[src/rtl/fetch_buffer.sv]
// fetch_buffer: consumer end of the fetch-unit PC interface.
//
// Issues one synchronous instruction-memory read per cycle while a FIFO slot is
// guaranteed (credit = buffered entries + in-flight read). It buffers the returned
// {pc, instr} pairs and presents them to decode with a valid/ready handshake. A
// redirect flushes both the buffered entries and the in-flight read.
//
// Ports:
//   clk_i          clock, rising edge
//   rst_ni         asynchronous active-low reset
//   pc_i           current PC from the fetch unit
//   en_pc_o        advance request to the fetch unit (pc+1 next cycle)
//   redirect_i     same-cycle copy of the fetch unit's en_new_pc; flush request
//   imem_req_o     instruction memory read strobe
//   imem_addr_o    read address (equal to pc_i)
//   imem_rdata_i   read data, valid one cycle after imem_req_o
//   instr_valid_o  FIFO head is valid
//   instr_o        FIFO head instruction
//   instr_pc_o     PC of the FIFO head
//   instr_ready_i  decode accepts the head
module fetch_buffer #(
  parameter int unsigned ADDR_W  = 12,
  parameter int unsigned INSTR_W = 32,
  parameter int unsigned DEPTH   = 4
) (
  input  logic               clk_i,
  input  logic               rst_ni,
  input  logic [ADDR_W-1:0]  pc_i,
  output logic               en_pc_o,
  input  logic               redirect_i,
  output logic               imem_req_o,
  output logic [ADDR_W-1:0]  imem_addr_o,
  input  logic [INSTR_W-1:0] imem_rdata_i,
  output logic               instr_valid_o,
  output logic [INSTR_W-1:0] instr_o,
  output logic [ADDR_W-1:0]  instr_pc_o,
  input  logic               instr_ready_i
);

  localparam int unsigned IdxW = $clog2(DEPTH);
  localparam int unsigned PtrW = IdxW + 1;

  typedef logic [PtrW-1:0] ptr_t;

  localparam ptr_t DepthP = ptr_t'(DEPTH);
  localparam ptr_t OneP   = ptr_t'(1);

  // Storage: no reset needed, entries are only read when count_q != 0.
  logic [ADDR_W-1:0]  pc_mem_q    [DEPTH];
  logic [INSTR_W-1:0] instr_mem_q [DEPTH];

  ptr_t              wr_ptr_q, wr_ptr_d;
  ptr_t              rd_ptr_q, rd_ptr_d;
  ptr_t              count_q, count_d;
  logic              inflight_q, inflight_d;
  logic [ADDR_W-1:0] inflight_pc_q, inflight_pc_d;

  ptr_t credit;
  logic issue;
  logic push;
  logic pop;
  logic valid;

  // Credit counts the in-flight read so a response always has a slot to land in.
  // It uses the registered count, so a pop only reopens issue on the next cycle.
  always_comb begin
    credit = count_q + ptr_t'(inflight_q);
    issue  = rst_ni & ~redirect_i & (credit < DepthP);
    push   = inflight_q & ~redirect_i;
    valid  = (count_q != '0) & ~redirect_i;
    pop    = valid & instr_ready_i;
  end

  always_comb begin
    wr_ptr_d      = wr_ptr_q;
    rd_ptr_d      = rd_ptr_q;
    count_d       = count_q;
    inflight_d    = issue;
    inflight_pc_d = issue ? pc_i : inflight_pc_q;

    if (redirect_i) begin
      // Flush wins over any push/pop seen this cycle.
      wr_ptr_d = '0;
      rd_ptr_d = '0;
      count_d  = '0;
    end else begin
      if (push) begin
        wr_ptr_d = wr_ptr_q + OneP;
      end
      if (pop) begin
        rd_ptr_d = rd_ptr_q + OneP;
      end
      case ({push, pop})
        2'b10:   count_d = count_q + OneP;
        2'b01:   count_d = count_q - OneP;
        default: count_d = count_q;
      endcase
    end
  end

  always_ff @(posedge clk_i or negedge rst_ni) begin
    if (!rst_ni) begin
      wr_ptr_q      <= '0;
      rd_ptr_q      <= '0;
      count_q       <= '0;
      inflight_q    <= 1'b0;
      inflight_pc_q <= '0;
    end else begin
      wr_ptr_q      <= wr_ptr_d;
      rd_ptr_q      <= rd_ptr_d;
      count_q       <= count_d;
      inflight_q    <= inflight_d;
      inflight_pc_q <= inflight_pc_d;
    end
  end

  always_ff @(posedge clk_i) begin
    if (push) begin
      pc_mem_q[wr_ptr_q[IdxW-1:0]]    <= inflight_pc_q;
      instr_mem_q[wr_ptr_q[IdxW-1:0]] <= imem_rdata_i;
    end
  end

  always_comb begin
    en_pc_o       = issue;
    imem_req_o    = issue;
    imem_addr_o   = pc_i;
    instr_valid_o = valid;
    instr_o       = instr_mem_q[rd_ptr_q[IdxW-1:0]];
    instr_pc_o    = pc_mem_q[rd_ptr_q[IdxW-1:0]];
  end

endmodule

[config.mk]
export PLATFORM = ihp-sg13g2
export DESIGN_NAME = fetch_buffer
export DESIGN_NICKNAME = d
export VERILOG_FILES = /design/src/rtl/fetch_buffer.sv
export SDC_FILE = /design/constraint.sdc
export NUM_CORES = 1
export LEC_CHECK = 0
export BUFFER_PORTS_ARGS = -buffer_cell sg13g2_buf_1
export CAP_MARGIN = 20
export CORE_MARGIN = 20
export CORE_UTILIZATION = 25
export CTS_BUF_LIST = sg13g2_buf_16
export CTS_CLUSTER_SIZE = 4
export DETAILED_ROUTE_END_ITERATION = 10
export SLEW_MARGIN = 5
export SYNTH_ARGS = -nofsm -noshare
export SYNTH_HDL_FRONTEND = slang
export SYNTH_SLANG_ARGS = --single-unit
[constraint.sdc]
create_clock -name clk_i -period 0.9 [get_ports clk_i]
set_input_delay 0.135 -clock clk_i [delete_from_list [all_inputs] [get_ports clk_i]]
set_output_delay 0.135 -clock clk_i [all_outputs]
set_load 0.01 [all_outputs]
== Yosys cells after proc, flatten, opt, wreduce, memory -nomap -nowiden ==
Memories as Yosys holds them, arrays and structs flattened.
Index checks and enable logic that the tools add are counted.

* Register bits after elaboration: 22
* Bits in writable memories: 176
* Output and inout bits: 59
* Memories: 2

{| class="wikitable"
|+ Memory list
! memory !! words !! bits a word !! read ports !! clocked after memory_dff !! write ports !! RTL line !! text
|-
| instr_mem_q || 4 || 32 || 1 || 0 || 1 || 50 || <nowiki>logic [INSTR_W-1:0] instr_mem_q [DEPTH];</nowiki>
|-
| pc_mem_q || 4 || 12 || 1 || 0 || 1 || 49 || <nowiki>logic [ADDR_W-1:0] pc_mem_q [DEPTH];</nowiki>
|}

* $add $sub $neg: 5
* $lt $le $gt $ge: 1
* Equal/unequal tests: 2
* Multiplexer cells: 8
* Bitwise logic cells: 6
* Reductions and logical operators: 4

{| class="wikitable"
|+ Operators with widths
! kind !! count
|-
| $mux 3 || 5
|-
| $add 3x1->3 const B || 3
|-
| $pmux 3 s2 || 1
|-
| $reduce_bool 3->1 || 2
|-
| $and 1x1->1 || 5
|-
| $reduce_bool 2->1 || 2
|-
| $add 3x1->3 || 1
|-
| $lt 3x3->1 const B || 1
|-
| $sub 3x1->3 const B || 1
|-
| $eq 2x1->1 const B || 1
|-
| $eq 2x2->1 const B || 1
|-
| $mux 1 || 2
|-
| $not 1->1 || 1
|}

== Depth between registers and ports, before layout ==
Gate-level depths: netlist (run 1).

* Word-level depth: 6
* Mapped depth: 8
* Depth with buffers taken out: 4

== Worst setup path before layout (run 1) ==
OpenSTA, ideal clock, no wires.

* Kind: reg2out
* Start: register count_q[1]
* End: output port imem_req_o
* Arrival: 0.840 ns
* Path slack: -0.075 ns
* Cell stages (with the launch flop): 9
* Cell sequence: dfrbpq_1 > buf_8 > nand3_1 > xnor2_1 > nand3_1 > buf_4 > buf_16 > inv_1 > buf_1

* Cells in the longest elaborated chain, start to end: 3

{| class="wikitable"
|+ RTL lines
! element !! RTL line !! text
|-
| from (decl) || 54 || <nowiki>ptr_t count_q, count_d;</nowiki>
|-
| from (signal assigned) || 111 || <nowiki>count_q <= count_d;</nowiki>
|-
| $add 3x1->3 || 67 || <nowiki>credit = count_q + ptr_t'(inflight_q);</nowiki>
|-
| $lt 3x3->1 || 68 || <nowiki>issue = rst_ni & ~redirect_i & (credit < DepthP);</nowiki>
|-
| $and 1x1->1 || 68 ||
|-
| to (decl) || 31 || <nowiki>output logic imem_req_o,</nowiki>
|}

Every way passes these cells.

== Final worst setup path (run 1) ==
* Start: register inflight_q
* End: output port imem_req_o

* Cells in the longest elaborated chain, start to end: 3

{| class="wikitable"
|+ RTL lines
! element !! RTL line !! text
|-
| from (decl) || 55 || <nowiki>logic inflight_q, inflight_d;</nowiki>
|-
| from (signal assigned) || 112 || <nowiki>inflight_q <= inflight_d;</nowiki>
|-
| $add 3x1->3 || 67 ||
|-
| $lt 3x3->1 || 68 ||
|-
| $and 1x1->1 || 68 ||
|}

Every way passes these cells.

==> metrics.md, run 1 <==
| Metric | Value |
|---|---|
| Post-synthesis register bit count | 196 |
| CTS tree | built |
| Io pins | 107 |
| Max-fanout violation count | 1 |
| DP HPWL | a little over 20000 microns |
| Leading area contributor after synthesis | dfrbpq_1 |
| Global-route usage over all layers | 0.0442 |
| RSZ-0062 raised after global routing | yes |
| Fin. Hold Viols | 0 |
| Reg2reg path depth | 8 |
| Area of the multi-input gates | 5530 sq um |
| Worst Path Arrival | 1.10 ns |
| Worst relative slew slack | 0.915 |
| Seq pwr share | 0.506 |
| Metal2 GRT Util | 0.104 |
| Initial DRC count | 114 |
| H-tree depth | 5 |
| First-pass GRT wire length | 42800 microns |
| Share of cells above drive strength 1 | 0.215 |
| TNS Setup | -46.13 ns |
| Root Buffer | buf_16 |
| Top-area cell type share of the netlist area | 0.592 |
| WL/cell | 31.2 microns |
| Count leader, synth | dfrbpq_1 |
| Critical-path maximum fanout | 3 |
| Comb pwr share | 0.106 |
| Synth Cell Area | 16200 sq um |
| Required @ worst endpoint | between 0.7 and 0.8 ns |
| Primary FF master, synth | dfrbpq_1 |
| Via density | 5.32 |
| Buffers on Ports | 106 |
| Endpoint, Worst Hold | inflight_pc_q[7]$_DFFE_PN0P_ |
| Sequential cell area | 9610 sq um |
| Final Skew | between 0.005 and 0.006 ns |
| Initial antenna violation count | 0 |
| Fin. max-slew vios | 0 |
| Tcrit/Tclk final | 1.37 |
| # Taps | 0 |
| Peak VDD IR | 36700 uV |
| Final setup vio count | about 240 |
| Num CTS Buffers | 49 |
| Starting Density | 0.255 |
| Reg2Reg Setup Slack | -0.23 ns |
| # DRC | 0 |
| Syn_area_per_cell | 30.9 sq um |
| Metal3 Use GR | 0.0752 |
| WHS Path Cells | 2 |
| Max_cap viols | 0 |
| Period minus WS final | 1.24 ns |
| Post-Place Setup Slack | -0.237 ns |
| # diodes | 0 |
| Final nets | 971 |
| Gr busiest metal | Metal2 |
| Post-Synthesis Cells | 525 |
| Switching share of power | 0.168 |
| YS warnings | 1 |
| Min-Delay Path Class | input pin to flip-flop |
| FF-to-FF Start | inflight_q$_DFF_PN0_ |
| Post-synth top cells | dfrbpq_1 (196), mux2_1 (180), mux4_1 (44) |
| Clock latency at the later pin of the worst-skew pair | 0.29 ns |
| Leak | 2790 nW |
| Capturing point of the worst reg2reg path | inflight_pc_q[5]$_DFFE_PN0P_ |
| Routed WL | 28900 microns |
| Sink Count | 196 |
| GRT Metal4 Usage | 0 |
| Worst-path clk slew | 0.02 ns |
| Vias post-DR | 4923 |
| Post-DRT Antenna Nets | 0 |
| FP Rows | 66 |
| GRT overflow | 0 |
| Sw Pwr | approximately 4.8 mW |
| PwrDens | ~1300 nW/um^2 |
| Vias in the first global route | ~5700 |
| Core area | 63500 sq um |
| Critical Path Start Type | flip-flop |
| Die area | 86800 sq um |
| Setup CP Type | flip-flop to output port |
| Chip Width | 295 microns |
| CP Capture Type | output port |
| Synth cell types | 30 |
| Setup WS post-layout | -0.337 ns |
| RD Place Congestion | 0.494 |
| Filler Cells Inserted | 3837 |
| Max stage delay on crit path | 0.18 ns |
| HP Start | pc_i[7] |
| Synth top area cells | dfrbpq_1 (59%), mux2_1 (20%), mux4_1 (10%) |
| Initial DRT Pass Iterations | 4 |
| Fmax | 808 MHz |
| Pin count of the biggest net entering global routing | 17 |
| Internal | 23.8 mW |
| Die Ht | 295 microns |
| Slowest-stage cell, CP | dfrbpq_2 |
| Area Growth Syn to Fin | 37.3% |
| Outcome | finished, violations left |
| Bufs on Longest Clock Path | 3 |
| Seq/Total Area, Yosys | 0.592 |
| Worst slew pin tran | 0.214 ns |
| Violated checks | max-fanout violations, negative setup slack |
| Clock network fraction of design power | 0.388 |
| Worst-path cell chain | buf_2 -> nand3_1 -> xnor2_1 -> nand3_1 -> buf_8 -> inv_8 -> buf_8 |
==> per-stage QoR <==
step | hold WS, ns | power, mW | std cells | cell area, sq um | util
after floorplan | 0.232 | 16.3 | 700 | 17500 | -
after global placement | 0.308 | 17.2 | 842 | 18700 | 0.294
after detailed placement | 0.310 | 17.3 | 842 | 18700 | 0.294
after CTS | 0.00284 | 28.7 | 912 | 21800 | 0.344
after global routing | 0.00865 | 29.5 | 926 | 22300 | 0.351
final | 0.0429 | 28.6 | 926 | 22300 | 0.351
==> cell usage in the layout (no fill, tap or decap), drive strengths merged <==
cell / instances
nor2: 7
dlygate4sd3: 2
nor3: 3
and2: 1
nand3: 4
nand2b: 1
inv: 10
a21oi: 4
mux4: 44
tiehi: 176
buf: 269
a221oi: 1
mux2: 188
nand3b: 1
nor4: 1
xor2: 3
nor2b: 4
dfrbpq: 196
xnor2: 3
nand2: 4
o21ai: 3
or3: 1
==> state kept, by name (all words and copies together) (netlist names) <==
register       flops
count_q            3
inflight_pc_q     12
inflight_q         1
instr_mem_q      128
pc_mem_q          48
rd_ptr_q           2
wr_ptr_q           2
==> cell type report <==
| class | instances | area share |
|---|---|---|
| clock buffer | 49 | 0.0998 |
| clock inverter | 5 | 0.00122 |
| inverter | 5 | 0.00236 |
| multi-input combinational | 273 | 0.248 |
| sequential | 196 | 0.432 |
| tie | 176 | 0.0574 |
| timing repair buffer | 222 | 0.159 |
==> how the worst max path moves through the flow <==
stage                     slack (ns)                    start                      endpoint
after floorplan                -0.03   count_q[0]$_DFFE_PN0P_                    imem_req_o
after global placement         -0.25               redirect_i  instr_mem_q[2][12]$_DFFE_PP_
after detailed placement       -0.24               redirect_i  instr_mem_q[2][12]$_DFFE_PP_
after CTS                      -0.36  rd_ptr_q[0]$_DFFE_PN0P_                    instr_o[5]
after global routing           -0.44     inflight_q$_DFF_PN0_                    imem_req_o
final                          -0.34     inflight_q$_DFF_PN0_                    imem_req_o
==> metal layers <==
layer / wire length [microns] / part of all wire
Metal2: 15800 / 0.55
Metal3: 13100 / 0.45
Metal4: 30 / 0.0010
Metal5: 0 / 0
==> worst max-delay path, delay by kind of cell (launching register included) <==
family | cells | cell delay, ns
buf+inv | 4 | 0.29
simple gates | 2 | 0.24
flops | 1 | 0.18
xor+xnor | 1 | 0.10
==> power groups by stage <==
stage	clock [mW]	combinational, mW	sequential [mW]
finish	11.1	3.03	14.5
global route	11.6	3.28	14.6
CTS	11.3	2.94	14.5
detailed placement	0	2.72	14.6
global placement	0	2.69	14.5
floorplan	0	1.93	14.3
==> timing repair <==
item / in CTS / in global routing
pin swaps: 5 / 6
setup endpoints to repair: 222 / 240
hold endpoints to repair: 2 / 0
gates resized for setup: 92 / 54
hold buffers: 2 / 0
setup buffers: 16 / 19
==> logic make-up after synthesis <==
group                  synth area share
other                          0.000448
flip-flops                        0.592
multiplexers                      0.315
XOR/XNOR                        0.00537
AO/OA/AOI/OAI                   0.00481
buffers and inverters            0.0664
AND/OR/NAND/NOR                  0.0160
(Power assumes the default switching activity.)
==> inputs of run 2 (changes only) <==
- PLACE_DENSITY: default -> 0.53
==> run 2 against run 1 <==
Compared with the run above: the run still ends with max-fanout violations, negative setup slack unresolved; sequential cell count stayed put; power is 0.16% lower; clock power about the same; wire length down 0.79%; clock skew rose by 0.0016 ns.
==> metrics.md, run 2 (same netlist as run 1, synthesis figures left out) <==
| Metric | Value |
|---|---|
| Initial antenna violation count | 0 (unchanged) |
| Tcrit/Tclk final | 1.35 (-0.0246) |
| Peak VDD IR | 10300 uV (-72%) |
| Bufs on Longest Clock Path | 3 (unchanged) |
| Pin count of the biggest net entering global routing | 17 (unchanged) |
| FF-to-FF Start | inflight_q$_DFF_PN0_ |
| Global-route usage over all layers | 0.0445 (+0.000297) |
| RD Place Congestion | 0.499 (+1.0%) |
| Buffers on Ports | 106 (unchanged) |
| Max_cap viols | 0 (unchanged) |
| WL Metal4 | 36 microns (+20%) |
| Violated checks | max-fanout violations, negative setup slack |
| Metal3 WL post-DR | 13700 microns (+4.5%) |
| Max stage delay on crit path | 0.24 ns (+0.06 ns) |
| Core area | 63500 sq um (unchanged) |
| Filler Cells Inserted | 3867 (+0.78%) |
| Leak | 2790 nW (+0.14%) |
| Sink Count | 196 (unchanged) |
| Final Skew | 0.00734 ns (+0.00157 ns) |
| Area Growth Syn to Fin | 36.6% |
| Clock latency at the later pin of the worst-skew pair | 0.30 ns (about the same) |
| Vias post-DR | 4885 (-0.77%) |
| Root Buffer | buf_16 |
| Final nets | 956 (-1.5%) |
| Die Ht | 295 microns (unchanged) |
| # diodes | 0 (unchanged) |
| Metal2 wire length | 15000 microns (-5.2%) |
| Setup CP Type | flip-flop to output port |
| Period minus WS final | 1.21 ns (-0.0221 ns) |
| CP Capture Type | output port |
| Worst-path clk slew | 0.02 ns (about the same) |
| HP Start | pc_i[5] |
| RSZ-0062 raised after global routing | yes |
| Critical Path Start Type | flip-flop |
| Clock network fraction of design power | 0.389 (about the same) |
| Starting Density | 0.255 (unchanged) |
| Fin Hold WS | 0.0481 ns (+0.00524 ns) |
| Die area | 86800 sq um (unchanged) |
| Worst-path cell chain | buf_1 -> buf_16 -> mux4_1 -> buf_2 |
| CP Launch Point | rd_ptr_q[0]$_DFFE_PN0P_ |
| Initial DRC count | 144 (+26%) |
| Io pins | 107 (unchanged) |
| PwrDens | 1290 nW/um^2 (+0.42%) |
| Vias in the first global route | 5806 (+2.0%) |
| Worst relative slew slack | 0.918 (+0.00323) |
| CTS tree | built |
| Worst slew pin tran | 0.206 ns (-0.00809 ns) |
| Sw Pwr | 4.81 mW (-0.17%) |
| Outcome | finished, violations left |
| Chip Width | 295 microns (unchanged) |
| WHS Path Cells | 2 (unchanged) |
| Routed WL | 28700 microns (-0.79%) |
| Reg2reg path depth | 7 (-1) |
| Worst Path Arrival | 1.08 ns (-0.02 ns) |
| First-pass GRT wire length | 42900 microns (+0.42%) |
| Placed cell count | 827 (-1.8%) |
| Post-Place Setup Slack | -0.191 ns (+0.0453 ns) |
| # DRC | 0 (unchanged) |
| Required @ worst endpoint | 0.76 ns (about the same) |
| Total power | 28.6 mW (-0.16%) |
| Endpoint, Worst Hold | inflight_pc_q[5]$_DFFE_PN0P_ |
| Max-fanout violation count | 1 (unchanged) |
| Critical-path maximum fanout | 6 (+3) |
| DP HPWL | 20300 microns (-1.5%) |
| Initial DRT Pass Iterations | 4 (unchanged) |
| Capturing point of the worst reg2reg path | pc_mem_q[3][0]$_DFFE_PP_ |
| Slowest-stage cell, CP | mux4_1 |
| Commonest non-fill, non-tap cell in the layout | dfrbpq_1 |
| Fin. Hold Viols | 0 (unchanged) |
| Seq pwr share | 0.506 (about the same) |
| WL/cell | 31.5 microns (+0.85%) |
| Most frequent cells in the layout | dfrbpq_1 (192), mux2_1 (180), tiehi (176), buf_1 (89), buf_16 (77) |
| Via density | 5.36 (+0.86%) |
| Min-Delay Path Class | input pin to flip-flop |
| Reg2Reg Setup Slack | -0.20 ns (+0.03 ns) |
| DR top layer | Metal4 |
| Post-DRT Antenna Nets | 0 (unchanged) |
| Internal | 23.7 mW (-0.16%) |
| # Taps | 0 (unchanged) |
| H-tree depth | 5 (unchanged) |
| Max FFs per register | 128 (unchanged) |
| Num CTS Buffers | 49 (unchanged) |
| Switching share of power | 0.168 (about the same) |
| Non-filler instance count after layout | 911 (-1.6%) |
| Final setup vio count | 240 (+2.1%) |
| Share of cells above drive strength 1 | 0.213 (-0.00195) |
| GRT overflow | 0 (unchanged) |
| Fmax | 823 MHz (+1.8%) |
| Setup WS post-layout | -0.315 ns (+0.0221 ns) |
| FP Rows | 66 (unchanged) |
| Comb pwr share | 0.105 (about the same) |
| Fin. max-slew vios | 0 (unchanged) |
[run 2: worst max-delay path, delay by kind of cell (launching register included)]
kind / cells / cell delay, ns
buffers and inverters: 3 / 0.33
flip-flops: 1 / 0.22
multiplexers: 1 / 0.24
[run 2: worst max-delay path by stage]
stage | endpoint | slack [ns]
after floorplan | imem_req_o | -0.03
after global placement | instr_mem_q[3][27]$_DFFE_PP_ | -0.18
after detailed placement | pc_mem_q[3][9]$_DFFE_PP_ | -0.19
after CTS | instr_o[9] | -0.36
after global routing | instr_o[21] | -0.40
final | instr_pc_o[6] | -0.31
[run 2: timing repair]
item,in CTS,in global routing
endpoints found under the setup margin,217,242
hold buffers,0,0
pin swaps,7,11
gates resized for setup,80,62
setup buffers,31,16
[run 2: power by group through the flow]
stage          sequential (mW)  clock (mW)  combinational [mW]
6_report                  14.4        11.1                3.00
5_1_grt                   14.6        11.6                3.28
4_1_cts                   14.5        11.3                2.95
3_5_place_dp              14.5           0                2.75
3_3_place_gp              14.5           0                2.74
2_1_floorplan             14.3           0                1.93
[run 2: area by class of cell]
cell class / count / area (sq um) / share of cell area
clock inverter: 5 / 27.2 / 0.00123
timing repair buffer: 207 / 3380 / 0.153
inverter: 5 / 59.9 / 0.00270
sequential: 196 / 9610 / 0.434
tie: 176 / 1280 / 0.0577
clock buffer: 49 / 2220 / 0.100
multi-input combinational: 273 / 5560 / 0.251
[run 2: metal layers]
layer,global-route usage,vias to the layer above
Metal5,0,-
Metal4,0,0
Metal3,0.0791,8
Metal2,0.101,2156
Metal1,-,2721
[run 2: per-stage QoR]
step | util | instance area (sq um) | TNS (ns)
detailed placement | 0.293 | 18600 | -23.52
floorplan | - | 17500 | -1.91
finish | 0.349 | 22100 | -41.07
global placement | 0.293 | 18600 | -23.66
global route | 0.349 | 22100 | -59.25
CTS | 0.342 | 21700 | -45.02
==> inputs of run 3 (changes only) <==
- CORE_UTILIZATION: 25 -> 40
- PLACE_DENSITY: 0.53 -> 0.72
==> run 3 against run 2 <==
Compared with the run above: the run still ends with max-fanout violations, negative setup slack unresolved; via count increased by 1.4%; global-route usage increased by 1.8 points; highest routed layer unchanged; clock-buffer cell count unchanged; sequential cell count unchanged; largest power group unchanged; clock power about the same; register-to-register slack got worse by 0.04 ns; maximum frequency increased by 0.59%; setup slack improved by 0.0071 ns; first-iteration DRC count increased by 6.3%; core utilization increased by 21 points; design area increased by 0.66%; clock skew decreased by 0.0037 ns.
==> metrics.md, run 3 (same netlist as run 1, synthesis figures left out) <==
| Metric | Value |
|---|---|
| Outcome | finished, violations left |
| Violated checks | max-fanout violations, negative setup slack |
| Worst Path Arrival | 1.07 ns (about the same) |
| WHS Path Cells | 2 (unchanged) |
| Fmax | 828 MHz (+0.59%) |
| Sw Pwr | 4.75 mW (-1.2%) |
| Internal | 23.8 mW (+0.25%) |
| Routed WL | 27200 microns (-5.1%) |
| RD Place Congestion | 0.514 (+3.0%) |
| Peak VDD IR | 26600 uV (+160%) |
| Initial antenna violation count | 0 (unchanged) |
| Min-Delay Path Class | input pin to flip-flop |
| Area of the multi-input gates | 5550 sq um (-0.23%) |
| Period minus WS final | 1.21 ns (-0.00712 ns) |
| Setup WS post-layout | -0.308 ns (+0.00712 ns) |
| Pin count of the biggest net entering global routing | 17 (unchanged) |
| Commonest non-fill, non-tap cell in the layout | dfrbpq_1 |
| Share of cells above drive strength 1 | 0.215 (+0.00228) |
| Worst slew pin tran | 0.210 ns (+0.00452 ns) |
| Final Skew | 0.00369 ns (-0.00366 ns) |
| Global-route usage over all layers | 0.0628 (+0.0183) |
| Initial DRT Pass Iterations | 4 (unchanged) |
| First-pass GRT wire length | 41900 microns (-2.4%) |
| Leak | 1320 nW (-53%) |
| Buffers on Ports | 106 (unchanged) |
| Critical-path maximum fanout | 3 (-3) |
| WL/cell | 30.0 microns (-4.6%) |
| Starting Density | 0.410 (+0.155) |
| Fin. max-slew vios | 0 (unchanged) |
| Die Ht | 241 microns (-18%) |
| FF-to-FF Start | count_q[1]$_DFFE_PN0P_ |
| Final setup vio count | 239 (-0.42%) |
| Capturing point of the worst reg2reg path | inflight_pc_q[5]$_DFFE_PN0P_ |
| TNS Setup | -45.12 ns (-4.06 ns) |
| HP Start | pc_i[10] |
| RSZ-0062 raised after global routing | yes |
| Reg2reg path depth | 7 (unchanged) |
| Die area | 58200 sq um (-33%) |
| Root Buffer | buf_16 |
| Clock network fraction of design power | 0.387 (-0.002) |
| Core area | 39500 sq um (-38%) |
| Sink Count | 196 (unchanged) |
| # diodes | 0 (unchanged) |
| Bufs on Longest Clock Path | 3 (unchanged) |
| Worst relative slew slack | 0.916 (-0.00180) |
| # Taps | 0 (unchanged) |
| CP Launch Point | count_q[1]$_DFFE_PN0P_ |
| Via density | 5.46 (+1.9%) |
| Worst setup path endpoint | en_pc_o |
| CP Capture Type | output port |
| Fin. Hold Viols | 0 (unchanged) |
| Setup CP Type | flip-flop to output port |
| Tcrit/Tclk final | 1.34 (-0.00791) |
| CTS tree | built |
| Fin Hold WS | 0.0473 ns (-0.000867 ns) |
| Most frequent cells in the layout | dfrbpq_1 (191), mux2_1 (180), tiehi (176), buf_16 (83), buf_1 (79) |
| Area Growth Syn to Fin | 37.5% |
| Critical Path Start Type | flip-flop |
| FP Rows | 52 (-21%) |
| Clock latency at the later pin of the worst-skew pair | 0.29 ns (about the same) |
| GRT overflow | 0 (unchanged) |
| Num CTS Buffers | 49 (unchanged) |
| Chip Width | 241 microns (-18%) |
| Max_cap viols | 0 (unchanged) |
| PwrDens | 1280 nW/um^2 (-0.66%) |
| Required @ worst endpoint | 0.76 ns (about the same) |
| Final nets | 951 (-0.52%) |
| Comb pwr share | 0.105 (about the same) |
| Post-DRT Antenna Nets | 0 (unchanged) |
| Max FFs per register | 128 (unchanged) |
| Filler Cells Inserted | 1887 (-51%) |
| Initial DRC count | 153 (+6.3%) |
| Max-fanout violation count | 1 (unchanged) |
| H-tree depth | 5 (unchanged) |
| Io pins | 107 (unchanged) |
| Vias in the first global route | 5707 (-1.7%) |
| Reg2Reg Setup Slack | -0.24 ns (-0.04 ns) |
| Switching share of power | 0.166 (-0.00206) |
| Sequential cell area | 9610 sq um (about the same) |
| Worst-path clk slew | 0.02 ns (about the same) |
| Vias post-DR | 4951 (+1.4%) |
| Final core utilization | 0.564 (+0.215) |
| Total power | 28.6 mW (about the same) |
| DP HPWL | 19200 microns (-5.7%) |
| Seq pwr share | 0.507 (about the same) |
| Hold buffers post-CTS | 0 (unchanged) |
| # DRC | 0 (unchanged) |
==> run 3: layout make-up <==
| class | instances | share of cell area |
|---|---|---|
| flip-flops and latches | 196 | 0.431 |
| clock buffers | 49 | 0.0997 |
| tie cells | 176 | 0.0573 |
| repair buffers | 202 | 0.159 |
| clock inverters | 5 | 0.00122 |
| inverters | 5 | 0.00236 |
| multi-input cells | 273 | 0.249 |
==> run 3: worst max-delay path, cell delays in order, from the launching register on <==
cell,delay [ns]
dfrbpq_2,0.18
nand3_1,0.11
xnor2_1,0.12
nand3_1,0.16
buf_8,0.12
inv_8,0.03
buf_8,0.06
==> run 3: worst min path at each step <==
stage	to	slack, ns
5_1_grt	inflight_pc_q[10]$_DFFE_PN0P_	0.02
3_3_place_gp	pc_mem_q[2][10]$_DFFE_PP_	0.31
4_1_cts	inflight_pc_q[7]$_DFFE_PN0P_	0.02
3_5_place_dp	instr_mem_q[1][25]$_DFFE_PP_	0.31
2_1_floorplan	count_q[0]$_DFFE_PN0P_	0.23
6_report	inflight_pc_q[10]$_DFFE_PN0P_	0.05
==> run 3: layer usage <==
layer / routed length, microns / vias to the layer above / GRT usage
Metal5: 0 / - / 0
Metal1: - / 2719 / -
Metal4: 333 / 0 / 0
Metal2: 14400 / 2181 / 0.149
Metal3: 12500 / 51 / 0.107
==> run 3: power by group through the flow <==
| stage | combinational [mW] | clock (mW) | sequential, mW |
|---|---|---|---|
| 2_1_floorplan | 1.93 | 0 | 14.3 |
| 3_3_place_gp | 2.64 | 0 | 14.5 |
| 3_5_place_dp | 2.67 | 0 | 14.6 |
| 4_1_cts | 2.90 | 11.2 | 14.5 |
| 5_1_grt | 3.29 | 11.6 | 14.6 |
| 6_report | 3.01 | 11.1 | 14.5 |
==> run 3: metrics by stage <==
step	setup WS, ns	cells	area [sq um]
after floorplan	-0.0320	700	17500
after global placement	-0.202	830	18600
after detailed placement	-0.199	830	18600
after CTS	-0.308	900	21800
after global routing	-0.401	906	22300
final	-0.308	906	22300
==> run 3: what timing repair did <==
item                                    4_1_cts  5_1_grt
resized for setup                           102       45
pin swaps                                     8       10
endpoints found under the setup margin      229      242
gates cloned                                  0        0
endpoints found under the hold margin         0        0
setup buffers                                17       12
